`src/rtl/keypad_pkg.sv`:
```
// Shared types and helpers for the 4x4 keypad scan controller.
// Row decode is active-low: exactly one low bit yields a valid row index.
package keypad_pkg;

  typedef enum logic [1:0] {
    SCAN      = 2'd0,
    DEB_PRESS = 2'd1,
    HELD      = 2'd2,
    DEB_REL   = 2'd3
  } kp_state_e;

  localparam int KEY_CODE_W = 4;
  localparam int CNT_W      = 8;

  function automatic logic [2:0] row_onehot_low_to_idx(input logic [3:0] row);
    logic [2:0] res;
    case (row)
      4'b1110: res = {1'b1, 2'd0};
      4'b1101: res = {1'b1, 2'd1};
      4'b1011: res = {1'b1, 2'd2};
      4'b0111: res = {1'b1, 2'd3};
      default: res = {1'b0, 2'd0};
    endcase
    return res;
  endfunction

endpackage

```
`src/rtl/keypad_scan_controller_if.sv`:
```
// Key-event handshake between the scan controller (master) and the downstream decoder (slave).
interface keypad_scan_controller_if;

  logic [keypad_pkg::KEY_CODE_W-1:0] key_code;
  logic                              key_valid;
  logic                              key_ready;

  modport master (output key_code, output key_valid, input key_ready);
  modport slave  (input key_code, input key_valid, output key_ready);

endinterface

```
`src/rtl/key_event_fifo.sv`:
```
// First-word-fall-through key-event FIFO; a push into a full FIFO is accepted only
// when a pop happens in the same cycle, otherwise it is dropped and flagged.
module key_event_fifo #(
  parameter int WIDTH = 4,
  parameter int DEPTH = 4
) (
  input  logic             clk_i,
  input  logic             rst_ni,
  input  logic             push_i,
  input  logic [WIDTH-1:0] din_i,
  output logic             full_o,
  input  logic             pop_i,
  output logic             empty_o,
  output logic [WIDTH-1:0] dout_o,
  output logic             overflow_pulse_o
);

  localparam int AW = $clog2(DEPTH);
  localparam logic [AW-1:0] PTR_ONE = AW'(1);
  localparam logic [AW:0]   CNT_ONE = (AW + 1)'(1);
  localparam logic [AW:0]   CNT_MAX = (AW + 1)'(DEPTH);

  logic [WIDTH-1:0] mem_q [DEPTH];
  logic [AW-1:0]    wr_ptr_q, wr_ptr_d;
  logic [AW-1:0]    rd_ptr_q, rd_ptr_d;
  logic [AW:0]      count_q, count_d;
  logic             do_push_s, do_pop_s;

  assign full_o           = (count_q == CNT_MAX);
  assign empty_o          = (count_q == '0);
  assign dout_o           = mem_q[rd_ptr_q];
  assign do_pop_s         = pop_i && !empty_o;
  assign do_push_s        = push_i && (!full_o || do_pop_s);
  assign overflow_pulse_o = push_i && full_o && !do_pop_s;

  always_comb begin
    wr_ptr_d = wr_ptr_q;
    rd_ptr_d = rd_ptr_q;
    count_d  = count_q;
    if (do_push_s) begin
      wr_ptr_d = wr_ptr_q + PTR_ONE;
    end else begin
      wr_ptr_d = wr_ptr_q;
    end
    if (do_pop_s) begin
      rd_ptr_d = rd_ptr_q + PTR_ONE;
    end else begin
      rd_ptr_d = rd_ptr_q;
    end
    case ({do_push_s, do_pop_s})
      2'b10:   count_d = count_q + CNT_ONE;
      2'b01:   count_d = count_q - CNT_ONE;
      default: count_d = count_q;
    endcase
  end

  always_ff @(posedge clk_i) begin
    if (!rst_ni) begin
      wr_ptr_q <= '0;
      rd_ptr_q <= '0;
      count_q  <= '0;
      for (int i = 0; i < DEPTH; i++) begin
        mem_q[i] <= '0;
      end
    end else begin
      wr_ptr_q <= wr_ptr_d;
      rd_ptr_q <= rd_ptr_d;
      count_q  <= count_d;
      if (do_push_s) begin
        mem_q[wr_ptr_q] <= din_i;
      end
    end
  end

endmodule

```
`src/rtl/keypad_scan_controller.sv`:
```
// 4x4 keypad sequencer: column ring, press/release debounce, ghost rejection and
// a small event FIFO holding {row_idx, col_idx} for each debounced press.
module keypad_scan_controller
  import keypad_pkg::*;
#(
  parameter int DEBOUNCE_SCANS = 8,
  parameter int FIFO_DEPTH     = 4
) (
  input  logic                            newClock,
  input  logic                            reset_n,
  input  logic [3:0]                      ROW,
  output logic [3:0]                      COL,
  keypad_scan_controller_if.master        key_if,
  output logic                            key_held,
  output logic                            ghost,
  output logic                            overflow
);

  localparam logic [CNT_W-1:0] DEB_CNT = CNT_W'(DEBOUNCE_SCANS);

  kp_state_e              state_q, state_d;
  logic [1:0]             col_q, col_d;
  logic [CNT_W-1:0]       cnt_q, cnt_d, cnt_inc_s;
  logic [3:0]             cand_q, cand_d;
  logic                   overflow_q, overflow_d;
  logic [2:0]             row_dec_s;
  logic                   row_idle_s, row_single_s;
  logic                   push_s, pop_s;
  logic                   fifo_full_s, fifo_empty_s, fifo_ovf_s;
  logic [KEY_CODE_W-1:0]  push_code_s, head_code_s;

  assign row_dec_s    = row_onehot_low_to_idx(ROW);
  assign row_idle_s   = (ROW == 4'hF);
  assign row_single_s = row_dec_s[2];
  assign cnt_inc_s    = cnt_q + 8'd1;
  assign push_code_s  = {row_dec_s[1:0], col_q};

  // State, column, debounce counter and sticky overflow registers.
  always_ff @(posedge newClock) begin
    if (!reset_n) begin
      state_q    <= SCAN;
      col_q      <= 2'd0;
      cnt_q      <= 8'd0;
      cand_q     <= 4'hF;
      overflow_q <= 1'b0;
    end else begin
      state_q    <= state_d;
      col_q      <= col_d;
      cnt_q      <= cnt_d;
      cand_q     <= cand_d;
      overflow_q <= overflow_d;
    end
  end

  always_comb begin
    state_d = state_q;
    col_d   = col_q;
    cnt_d   = 8'd0;
    cand_d  = cand_q;
    push_s  = 1'b0;
    case (state_q)
      SCAN: begin
        if (row_idle_s) begin
          col_d = col_q + 2'd1;
        end else if (row_single_s) begin
          cand_d  = ROW;
          cnt_d   = 8'd1;
          state_d = DEB_PRESS;
        end else begin
          state_d = HELD;
        end
      end
      DEB_PRESS: begin
        if (ROW != cand_q) begin
          state_d = SCAN;
        end else if (cnt_inc_s == DEB_CNT) begin
          push_s  = 1'b1;
          state_d = HELD;
        end else begin
          cnt_d = cnt_inc_s;
        end
      end
      HELD: begin
        if (row_idle_s) begin
          cnt_d   = 8'd1;
          state_d = DEB_REL;
        end else begin
          state_d = HELD;
        end
      end
      DEB_REL: begin
        // Any low row during release debounce is bounce: fall back to HELD.
        if (!row_idle_s) begin
          state_d = HELD;
        end else if (cnt_inc_s == DEB_CNT) begin
          col_d   = col_q + 2'd1;
          state_d = SCAN;
        end else begin
          cnt_d = cnt_inc_s;
        end
      end
      default: begin
        state_d = SCAN;
      end
    endcase
  end

  always_comb begin
    COL        = 4'hF;
    COL[col_q] = 1'b0;
    ghost      = (state_q == SCAN) && !row_idle_s && !row_single_s;
    case (state_q)
      HELD, DEB_REL: key_held = 1'b1;
      default:       key_held = 1'b0;
    endcase
  end

  assign overflow_d = overflow_q | (fifo_ovf_s & fifo_full_s);
  assign overflow   = overflow_q;

  assign pop_s            = key_if.key_valid && key_if.key_ready;
  assign key_if.key_valid = !fifo_empty_s;
  assign key_if.key_code  = head_code_s;

  key_event_fifo #(
    .WIDTH (KEY_CODE_W),
    .DEPTH (FIFO_DEPTH)
  ) u_fifo (
    .clk_i            (newClock),
    .rst_ni           (reset_n),
    .push_i           (push_s),
    .din_i            (push_code_s),
    .full_o           (fifo_full_s),
    .pop_i            (pop_s),
    .empty_o          (fifo_empty_s),
    .dout_o           (head_code_s),
    .overflow_pulse_o (fifo_ovf_s)
  );

endmodule

```
`src/flat_wrapper.sv`:
```
// flat-port wrapper written by rule: the top's interface ports become plain ports
module keypad_scan_controller_flat import keypad_pkg::*;
#(
  parameter int DEBOUNCE_SCANS = 8,
  parameter int FIFO_DEPTH     = 4
)
  (newClock, reset_n, ROW, COL, key_held, ghost, overflow, key_if_key_code, key_if_key_valid, key_if_key_ready);
  keypad_scan_controller_if key_if_i ();
  input  logic newClock;
  input  logic reset_n;
  input  logic [3:0] ROW;
  output logic [3:0] COL;
  output logic key_held;
  output logic ghost;
  output logic overflow;
  output wire logic [$bits(key_if_i.key_code)-1:0] key_if_key_code;
  output wire logic [$bits(key_if_i.key_valid)-1:0] key_if_key_valid;
  input wire logic [$bits(key_if_i.key_ready)-1:0] key_if_key_ready;
  assign key_if_key_code = key_if_i.key_code;
  assign key_if_key_valid = key_if_i.key_valid;
  assign key_if_i.key_ready = key_if_key_ready;
  keypad_scan_controller #(.DEBOUNCE_SCANS(DEBOUNCE_SCANS), .FIFO_DEPTH(FIFO_DEPTH)) u_core (.newClock(newClock), .reset_n(reset_n), .ROW(ROW), .COL(COL), .key_if(key_if_i), .key_held(key_held), .ghost(ghost), .overflow(overflow));
endmodule
```
`config.mk`:
```
export PLATFORM = asap7
export DESIGN_NAME = keypad_scan_controller_flat
export DESIGN_NICKNAME = d
export VERILOG_FILES = /design/src/rtl/keypad_pkg.sv /design/src/rtl/keypad_scan_controller_if.sv /design/src/rtl/key_event_fifo.sv /design/src/rtl/keypad_scan_controller.sv /design/src/flat_wrapper.sv
export SDC_FILE = /design/constraint.sdc
export NUM_CORES = 1
export LEC_CHECK = 0
export ABC_AREA = 1
export BUFFER_PORTS_ARGS = -buffer_cell BUFx2_ASAP7_75t_R
export CAP_MARGIN = 25
export CORE_MARGIN = 1
export CORE_UTILIZATION = 56
export CORNER = TC
export CTS_BUF_LIST = BUFx8_ASAP7_75t_R
export DETAILED_ROUTE_END_ITERATION = 8
export PLACE_DENSITY = 0.85
export SYNTH_ARGS = -nofsm -noshare
export SYNTH_HDL_FRONTEND = slang
export SYNTH_HIERARCHICAL = 1
export SYNTH_MINIMUM_KEEP_SIZE = 0
export SYNTH_SLANG_ARGS = --single-unit
```
`constraint.sdc`:
```
# times in ps, capacitances in fF
create_clock -name newClock -period 385 [get_ports newClock]
set_clock_uncertainty 20 [all_clocks]
set_input_delay 77 -clock newClock [delete_from_list [all_inputs] [get_ports newClock]]
set_output_delay 77 -clock newClock [all_outputs]
set_load 1 [all_outputs]
```
== Yosys cells after proc, flatten, opt, wreduce, memory -nomap -nowiden ==
Memories as Yosys holds them, arrays and structs flattened. A register that Yosys moved wholly into a read port is not among the register bits.
Cells that the tools add are included.

* Output and inout port bits: 12
* RAM bits: 16
* Bits in latches: 0
* Register bits after elaboration: 24
* Input bits: 7
* Logic and storage cells: 99
* Bits in read-only memories: 0
* Memories kept: 1

{| class="wikitable"
|+ Memories
! name !! depth !! bits a word !! read ports !! clocked after Yosys merged registers in !! wr ports !! RTL line !! RTL
|-
| u_core.u_fifo.mem_q || 4 || 4 || 1 || 1 || 4 || key_event_fifo.sv:23 || <nowiki>logic [WIDTH-1:0] mem_q [DEPTH];</nowiki>
|}

* $add $sub $neg: 6
* Div/mod/pow operators: 0
* Bitwise logic cells: 4
* Order comparisons: 2
* Reduce and logical (&&, ||, !) cells: 23
* Equality and inequality tests: 19
* Shift-type cells: 0
* Multipliers: 0
* Muxes and demuxes: 36

{| class="wikitable"
|+ Operators by type and width
! cell !! count
|-
| two-way mux 8 bit || 4
|-
| case mux 8 bit (4 select lines) || 1
|-
| two-way mux 2 bit || 12
|-
| equality test 4 bit (second input constant) || 4
|-
| two-way mux 1 bit || 13
|-
| case mux 3 bit (4 select lines) || 1
|-
| adder 8 x 1 -> 8 bit (second input constant) || 1
|-
| equality test 8 x 4 -> 1 bit (second input constant) || 1
|-
| logical AND 1 bit || 8
|-
| case mux 2 bit (4 select lines) || 1
|-
| adder 2 x 1 -> 2 bit (second input constant) || 3
|-
| equality test 2 bit (second input constant) || 3
|-
| inequality test 2 x 1 -> 1 bit (second input constant) || 3
|-
| case mux 3 bit (2 select lines) || 1
|-
| AND reduction 3 bit || 2
|-
| logical NOT 1 bit || 5
|-
| equality test 2 x 1 -> 1 bit (second input constant) || 2
|-
| equality test 4 x 3 -> 1 bit (second input constant) || 1
|-
| two-way mux 4 bit || 1
|-
| inequality test 4 bit || 1
|-
| inverter 4 bit || 1
|-
| case mux 2 bit (2 select lines) || 1
|-
| AND reduction 4 bit || 1
|-
| nonzero test 2 bit || 2
|-
| 17 further kinds || 17
|}

== Longest topological paths before layout ==
Gate-level depths: netlist (run 1).

* Depth in word-level cells: 11
* Gate-level depth with buffers: 13

== Cells and area by module ==
Netlist (run 1), hierarchy kept.

{| class="wikitable"
|+ By module, submodules not included
! module !! seq. area each (sq um) !! instances !! area each (sq um) !! cells an instance
|-
| key_event_fifo || 7.290 || 1 || 17.977 || 135
|-
| keypad_scan_controller || 4.957 || 1 || 17.161 || 136
|}

== Worst setup path before layout (run 1) ==
OpenSTA, ideal clock, no wires.

* Path type: register -> register
* Start: register u_core.cnt_q[0]
* End: memory u_core.u_fifo.mem_q[0][2]
* Cell stages (with the launch flop): 12
* Arrival: 354.9 ps
* Path slack: -11.5 ps
* Required time: 343.3 ps
* Path through: DFFHQNx1 -> NOR2x2 -> NAND3x1 -> NOR3x1 -> NOR2x1 -> AND3x1 -> INVx1 -> AOI21x1 -> NAND2x1 -> NOR2x1 -> NAND2x1 -> OAI22x1

{| class="wikitable"
|+ RTL lines
! item !! RTL line !! RTL
|-
| start: declaration || keypad_scan_controller.sv:23 || <nowiki>logic [CNT_W-1:0] cnt_q, cnt_d, cnt_inc_s;</nowiki>
|-
| start signal: assignment || keypad_scan_controller.sv:49 || <nowiki>cnt_q <= cnt_d;</nowiki>
|-
| end: declaration || key_event_fifo.sv:23 ||
|}

==> results of run 1 <==
==> cells by family (layout without fill, tap and decap cells) <==
| group | Yosys count | count (layout) |
|---|---|---|
| simple gates | 101 | 101 |
| compound gates | 72 | 72 |
| buf+inv | 43 | 81 |
| flops | 42 | 42 |
| xor+xnor | 13 | 13 |
==> synth_stat cells, types with 3 or more instances <==
master | instances | area [um2]
OAI21x1 | 18 | 2.10
NAND2x1 | 25 | 2.19
AND2x2 | 8 | 0.700
INVx1 | 35 | 1.53
AOI21x1 | 11 | 1.28
NOR2x2 | 7 | 1.02
NAND3x1 | 11 | 1.76
XOR2x2 | 11 | 1.76
BUFx2 | 3 | 0.219
NOR3x1 | 3 | 0.481
DFFHQNx1 | 42 | 12.2
OA21x2 | 6 | 0.612
NAND2x2 | 4 | 0.583
AND3x1 | 7 | 0.612
OR3x1 | 3 | 0.262
AO21x1 | 26 | 2.27
OAI22x1 | 8 | 1.17
AND3x2 | 3 | 0.306
NOR2x1 | 26 | 2.27
==> how the worst max path moves through the flow <==
stage | endpoint | slack, ps | depth (start not counted)
6_report | u_core/u_fifo/mem_q[1][3] | 12 | 12
5_1_grt | u_core/u_fifo/mem_q[1][3] | -3 | 12
4_1_cts | u_core/u_fifo/mem_q[2][0] | 6 | 12
3_5_place_dp | u_core/u_fifo/mem_q[2][3] | 10 | 12
3_3_place_gp | u_core/u_fifo/mem_q[2][3] | 15 | 12
2_1_floorplan | u_core/u_fifo/mem_q[0][2] | 0.3 | 12
==> state kept, by name, summed over array words and instances (netlist names), named ones only <==
signal / flops
u_core/col_q: 2
u_core/cand_q: 4
u_core/overflow: 1
u_core/u_fifo/count_q: 3
u_core/cnt_q: 8
u_core/state_q: 2
u_core/u_fifo/wr_ptr_q: 2
u_core/u_fifo/rd_ptr_q: 2
u_core/u_fifo/mem_q: 16
==> what timing repair did <==
item / CTS / global route
setup endpoints to repair: 0 / 13
resized for setup: 0 / 3
setup buffers: 0 / 9
==> power by group <==
part,switching [mW],internal [mW],total (mW)
sequential,0.00259,0.133,0.135
combinational,0.0173,0.0126,0.0300
clock,0.0480,0.0481,0.0961
==> routing by layer <==
layer	GRT usage (%)	up-vias	share of wire (%)
M1	-	958	-
M2	14.4	1181	39
M3	14.8	62	52
M4	2.44	15	6.4
M5	1.98	0	2.1
M6	0	0	0
M7	0	-	0
==> through the flow <==
step	setup TNS [ps]	power (mW)	cell area, um2
after floorplan	0	0.163	35.3
after global placement	0	0.169	38.6
after detailed placement	0	0.170	38.6
after CTS	0	0.261	39.7
after global routing	-8.00	0.268	40.7
final	0	0.261	40.7
==> final cells by class <==
class	count	share of cell area [%]
clock buffers	5	2.15
clock inverters	3	0.610
inverters	39	4.41
multi-input cells	186	51.9
flip-flops and latches	42	30.1
well taps	58	4.16
repair buffers	34	6.67
==> flow_metrics.tcl, run 1 <==
set metrics [dict create \
    final_common_cell "DFFHQNx1" \
    synthesis.nets 278 \
    cp_slowest_stage_delay_ps 69 \
    routedWlPerCell_um 1.44 \
    p_per_area_nw_per_um2 6430 \
    synth_cell_types 28 \
    reg2regPathDepth 12 \
    start_kind "flip-flop" \
    ios 19 \
    final_net_count 315 \
    htreeDepth 2 \
    dieArea_um2 98.4 \
    grt_usage_pct 6.95 \
    gp_congestion 0.515 \
    max_cap_violations 0 \
    crit_path_start "u_core/cnt_q[0]" \
    synth-simple-area-share_pct 30.4 \
    min_path_type "flip-flop to flip-flop" \
    yosys_register_bits 42 \
    max_freq_mhz 2680 \
    path_cells "NOR2x2 > NAND3x2 > NOR3x1 > NOR2x1 > AND3x1 > INVx1 > AOI21x1 > NAND2x1 > INVx1 > NAND2x1 > NOR2x1 > AO21x1" \
    async_reset_ff_share_pct 0 \
    critPathCaptureType "flip-flop" \
    overflow 0 \
    cts_tree "built" \
    grt_max_degree 17 \
    synth_compound_area_share_pct 22.9 \
    syn_to_final_growth_pct 15.7 \
    setup_viol 0 \
    synth_area_um2 35.1 \
    dpl.cell_count 350 \
    slew_headroom_pct 71.9 \
    fp-row-count 29 \
    final_hold_viol_count 0 \
    drc_errors 0 \
    post-route-period-util_pct 96.8 \
    holdWs_ps 31.5 \
    first_pass_iters 4 \
    preCtsSetupSlack_ps 10.4 \
    layout.cells.non_filler 367 \
    final_cell_mix "DFFHQNx1 (42), INVx1 (35), AO21x1 (26), NOR2x1 (25), NAND2x1 (23)" \
    critPathKind "flip-flop to flip-flop" \
    cp_top_family "simple AND/OR/NAND/NOR gates" \
    synth_xor_area_share_pct 5.93 \
    hold_end "u_core/u_fifo/mem_q[3][2]" \
    worstMarginPinSlew_ps 90.0 \
    final_core_util_pct 65.9 \
    synth_comb_area_leader "simple AND/OR/NAND/NOR gates" \
    cp_max_fo 7 \
    drt-m2-wl_um 207 \
    cts.sinks 42 \
    drtIter0Drc 44 \
    worst_ep_arrival_time_ps 390 \
    clkTransAtPathRegs_ps 17 \
    synth_seq_area_share_pct 34.9 \
    synthAdderAreaFrac_pct 0 \
    min_path_cells 1 \
    seqCellArea_um2 12.2 \
    drtAntennaViolNets 0 \
    hold_buffers 0 \
    clk_path_buf_depth 2 \
    drive_above_1_share_pct 31.1 \
    clkLatencyLatePin_ps 49 \
    period_minus_slack_ps 373 \
    reg2reg_to "u_core/u_fifo/mem_q[1][3]" \
    status "finished, final reports clean" \
    m4_length_um 34 \
    wirelength_um 529 \
    grt_pass1_vias 2170 \
    wl_m3_um 276 \
    ir_drop_uv 2250 \
    route.vias.total 2216 \
    dieWidth_um 9.92 \
    dp_hpwl_um 418 \
    leakage_nw 37.1 \
    start_util_pct 56.9 \
    reg2reg_slack_ps 12 \
    syn_avg_cell_area_um2 0.130 \
    grt_pass1_wl_um 895 \
    cts_buffers 5 \
    critPathSlowestCell "DFFHQNx1" \
    portBuffers 18 \
    synth_cells 271 \
    required_ps 403 \
    yosys_most_used_dff "DFFHQNx1" \
    die_h_um 9.92 \
    multiInputGateArea_um2 21.1 \
    reg2reg_from "u_core/cnt_q[0]" \
    core-area_um2 61.7 \
    cts_root_buf "BUFx8" \
    n_antenna_cell 0 \
    yosysWarnings 34 \
    fillerInstances 299 \
    slew_viol_final 0 \
    min-delay-start "u_core/u_fifo/mem_q[3][2]" \
    critPathBufInv 2 \
    finalWorstSetupSlack_ps 12.4 \
    viasPerCell 6.04 \
]
(Power assumes the default switching activity.)
==> inputs of run 2 (changes only) <==
- ABC_CLOCK_PERIOD_IN_PS: not set -> 385
- MAX_ROUTING_LAYER: not set -> M5
==> flow_metrics.tcl, run 2 (synthesis results as in run 1) <==
set metrics [dict create \
    dieArea_um2 98.4 \
    status "finished, final reports clean" \
    syn_to_final_growth_pct 14.8 \
    comb_power_share_pct 11.5 \
    setup_viol 0 \
    cts_buffers 5 \
    route.vias.total 2229 \
    overflow 0 \
    die_h_um 9.92 \
    final_common_cell "DFFHQNx1" \
    cts_tree "built" \
    dp_hpwl_um 430 \
    critPathCaptureType "flip-flop" \
    largestRegisters "u_core/u_fifo/mem_q: 16 flops, u_core/cnt_q: 8 flops, u_core/cand_q: 4 flops" \
    largest_register "u_core/u_fifo/mem_q" \
    htreeDepth 2 \
    grt_pass1_wl_um 932 \
    cts_root_buf "BUFx8" \
    ir_drop_uv 2290 \
    crit_path_start "u_core/cnt_q[0]" \
    dieWidth_um 9.92 \
    max_freq_mhz 2710 \
    first_pass_iters 3 \
    largest_reg_flops 16 \
    p_int_mw 0.194 \
    grt_max_degree 17 \
    slew_viol_final 0 \
    power.switching_mw 0.0694 \
    clockPowerShare_pct 37.2 \
    worstMarginPinSlew_ps 88.8 \
    reg2reg_from "u_core/cnt_q[0]" \
    min-delay-start "u_core/u_fifo/mem_q[3][0]" \
    p_per_area_nw_per_um2 6540 \
    routedWlPerCell_um 1.48 \
    leakage_nw 35.8 \
    min_path_type "flip-flop to flip-flop" \
    critPathKind "flip-flop to flip-flop" \
    final_cell_mix "DFFHQNx1 (42), INVx1 (35), NOR2x1 (26), AO21x1 (26), NAND2x1 (23)" \
    clkLatencyLatePin_ps 49 \
    final_hold_viol_count 0 \
    final_core_util_pct 65.3 \
    core-area_um2 61.7 \
    layout.cells.non_filler 361 \
    fp-row-count 29 \
    grt_pass1_vias 2163 \
    start_kind "flip-flop" \
    drc_errors 0 \
    dpl.cell_count 350 \
    final_net_count 309 \
    cts.sinks 42 \
    switching_share_pct 26.3 \
    drtAntennaViolNets 0 \
    slew_headroom_pct 72.3 \
    drive_above_1_share_pct 29.4 \
    holdWs_ps 31.7 \
    wirelength_um 533 \
    clk_path_buf_depth 2 \
    drtIter0Drc 29 \
    start_util_pct 56.9 \
    worst_ep_arrival_time_ps 391 \
    cp_max_fo 6 \
    grt_usage_pct 9.27 \
    viasPerCell 6.17 \
    ios 19 \
    period_minus_slack_ps 369 \
    post-route-period-util_pct 95.8 \
    portBuffers 18 \
    gp_congestion 0.581 \
    required_ps 407 \
    max_cap_violations 0 \
    n_antenna_cell 0 \
    seq_power_share_pct 51.2 \
    clkTransAtPathRegs_ps 17 \
]
[run 2: cell count changes in the layout (fill, tap and decap cells not counted), sizes merged]
cell	previous run	this run
CKINVDC	0	1
INV	42	41
BUF	39	33
[run 2: path summary, 6_finish.rpt]
| path | slack (ps) | depth (start not counted) | endpoint |
|---|---|---|---|
| max reg2reg | 16 | 12 | u_core/u_fifo/mem_q[2][0] |
| min | 32 | 1 | u_core/u_fifo/mem_q[3][0] |
| min reg2reg | 32 | 1 | u_core/u_fifo/mem_q[3][0] |
| max | 16 | 12 | u_core/u_fifo/mem_q[2][0] |
[run 2: cell type report]
| cell class | instances | area, um2 |
|---|---|---|
| flip-flops and latches | 42 | 12.2 |
| multi-input cells | 186 | 21.0 |
| inverters | 39 | 1.79 |
| fillers | 320 | 21.4 |
| well taps | 58 | 1.69 |
| clock inverters | 3 | 0.496 |
| clock buffers | 5 | 0.875 |
| repair buffers | 28 | 2.19 |
[run 2: per-layer routing]
metal / GRT usage [%] / routed length [um] / up-vias
M7: - / 0 / -
M6: - / 0 / 0
M5: 1.51 / 7 / 0
M4: 1.99 / 29 / 15
M3: 15.7 / 287 / 88
M2: 15.0 / 208 / 1180
M1: - / - / 946
[run 2: power groups by stage]
stage,Combinational (mW),Sequential [mW],Clock [mW]
after global routing,0.0319,0.135,0.103
after CTS,0.0299,0.135,0.0983
after floorplan,0.0239,0.140,0
final,0.0304,0.135,0.0982
after detailed placement,0.0298,0.140,0
after global placement,0.0295,0.140,0
[run 2: repair_timing]
| action | 4_1_cts | 5_1_grt |
|---|---|---|
| setup buffers | 0 | 3 |
| gates resized for setup | 0 | 2 |
| hold buffers | 0 | 0 |
| hold endpoints to repair | 0 | 0 |
| setup endpoints to repair | 0 | 13 |
[run 2: worst max-delay path, stage by stage (launching register included)]
cell and delay (ps):
DFFHQNx1 67, NOR2x2 30, NAND2x2 27, NOR2x2 20, NAND2x1 19, AOI21x1 16, AND3x1 23, INVx1 11
AOI21x1 20, NAND2x1 29, NOR2x1 33, NAND2x2 28, OAI22x1 17
[run 2: per-stage QoR]
stage                     setup slack, ps  setup TNS [ps]  power [mW]  cell area [um2]
after floorplan                     0.339               0       0.163             35.3
after global placement               14.9               0       0.169             38.6
after detailed placement             10.1               0       0.170             38.6
after CTS                            7.29               0       0.263             39.9
after global routing                -1.21           -2.55       0.270             40.3
final                                16.1               0       0.264             40.3
==> inputs of run 3 (changes only) <==
- CORE_UTILIZATION: 56 -> 28
- PLACE_DENSITY: 0.85 -> 0.52
==> flow_metrics.tcl, run 3 (synthesis results as in run 1) <==
set metrics [dict create \
    grt_usage_pct 5.42 \
    clkTransAtPathRegs_ps 17 \
    start_util_pct 28.5 \
    wirelength_um 568 \
    grt_pass1_vias 2127 \
    die_h_um 13.2 \
    p_per_area_nw_per_um2 6370 \
    worstMarginPinSlew_ps 94.5 \
    first_pass_iters 2 \
    cp_max_fo 7 \
    wl_m3_um 265 \
    leakage_nw 35.8 \
    status "finished, final reports clean" \
    critPathKind "flip-flop to flip-flop" \
    max_freq_mhz 2750 \
    route.vias.total 2138 \
    viasPerCell 5.52 \
    period_minus_slack_ps 364 \
    syn_to_final_growth_pct 16.1 \
    cts_root_buf "BUFx8" \
    htreeDepth 2 \
    slew_viol_final 0 \
    rsz0062_at_grt "no" \
    fp-row-count 41 \
    n_antenna_cell 0 \
    final_common_cell "DFFHQNx1" \
    hold_buffers 0 \
    layout.cells.non_filler 387 \
    slew_headroom_pct 70.5 \
    drc_errors 0 \
    m4_length_um 22 \
    ios 19 \
    start_kind "flip-flop" \
    gp_congestion 0.529 \
    postCtsResizedCells 0 \
    min_path_type "flip-flop to flip-flop" \
    clk_path_buf_depth 2 \
    cts_buffers 5 \
    dieWidth_um 13.2 \
    drive_above_1_share_pct 28.9 \
    worst_ep_arrival_time_ps 378 \
    largestRegisters "u_core/u_fifo/mem_q: 16 flops, u_core/cnt_q: 8 flops, u_core/cand_q: 4 flops" \
    fillerInstances 609 \
    grt_max_degree 17 \
    final_net_count 311 \
    drt-m2-wl_um 267 \
    critPathCaptureType "flip-flop" \
    grt_pass1_wl_um 960 \
    setup_viol 0 \
    max_cap_violations 0 \
    core-area_um2 123 \
    post-route-period-util_pct 94.6 \
    dieArea_um2 174 \
    portBuffers 18 \
    dpl.cell_count 377 \
    routed.top_layer "M5" \
    final_cell_mix "DFFHQNx1 (42), INVx1 (36), NOR2x1 (26), AO21x1 (26), NAND2x1 (25)" \
    seqCellArea_um2 12.2 \
    cts_setup_buffers 0 \
    cts.sinks 42 \
    overflow 0 \
    cts_tree "built" \
    required_ps 399 \
    largest_reg_flops 16 \
    routedWlPerCell_um 1.47 \
    fin_setup_tns_ps 0 \
    largest_register "u_core/u_fifo/mem_q" \
    final_hold_viol_count 0 \
    multiInputGateArea_um2 20.9 \
    drtAntennaViolNets 0 \
    clkLatencyLatePin_ps 48 \
    ir_drop_uv 2140 \
    drtIter0Drc 18 \
    dp_hpwl_um 460 \
]
[run 3: through the flow]
stage | cell area (um2) | hold WS, ps | setup slack [ps] | utilization, % | power (mW)
after floorplan | 35.3 | 29.5 | 0.339 | - | 0.163
after global placement | 39.5 | 31.3 | 15.1 | 32.1 | 0.171
after detailed placement | 39.5 | 31.9 | 14.5 | 32.1 | 0.170
after CTS | 40.6 | 31.9 | 14.5 | 33.0 | 0.262
after global routing | 40.8 | 33.9 | 1.94 | 33.1 | 0.267
final | 40.8 | 31.6 | 20.7 | 33.1 | 0.260
[run 3: cell type report]
class	count	area share, %
sequential	42	30.0
inverter	39	4.40
multi-input combinational	186	51.3
tap	82	5.86
clock buffer	5	2.14
timing repair buffer	30	5.79
clock inverter	3	0.500
[run 3: worst paths after layout]
path / from / slack (ps) / to / depth (start not counted)
hold / removal: u_core/u_fifo/mem_q[3][2] / 32 / u_core/u_fifo/mem_q[3][2] / 1
setup reg to reg: u_core/cnt_q[1] / 21 / u_core/u_fifo/mem_q[2][1] / 12
setup / recovery: u_core/cnt_q[1] / 21 / u_core/u_fifo/mem_q[2][1] / 12
hold reg to reg: u_core/u_fifo/mem_q[3][2] / 32 / u_core/u_fifo/mem_q[3][2] / 1
[run 3: per-layer routing]
| layer | global-route usage (%) | up-vias |
|---|---|---|
| M3 | 8.00 | 44 |
| M4 | 1.33 | 16 |
| M1 | - | 950 |
| M6 | - | 0 |
| M5 | 1.10 | 0 |
| M7 | - | - |
| M2 | 9.87 | 1128 |
[run 3: worst max-delay path, stage by stage (launching register included)]
cell and delay, ps:
DFFHQNx1 64, NOR2x2 28, NAND2x2 18, NOR2x2 19, NAND2x1 15, AOI21x1 18
AND3x1 31, INVx1 12, AOI21x1 32, NAND2x1 26, NOR2x1 22, NAND2x1 26
OAI22x1 17
[run 3: where the power goes]
group / leakage [nW] / switching (mW) / total, mW / internal, mW
Combinational: 25.2 / 0.0177 / 0.0306 / 0.0128
Sequential: 9.20 / 0.00250 / 0.135 / 0.133
Clock: 1.40 / 0.0469 / 0.0940 / 0.0471
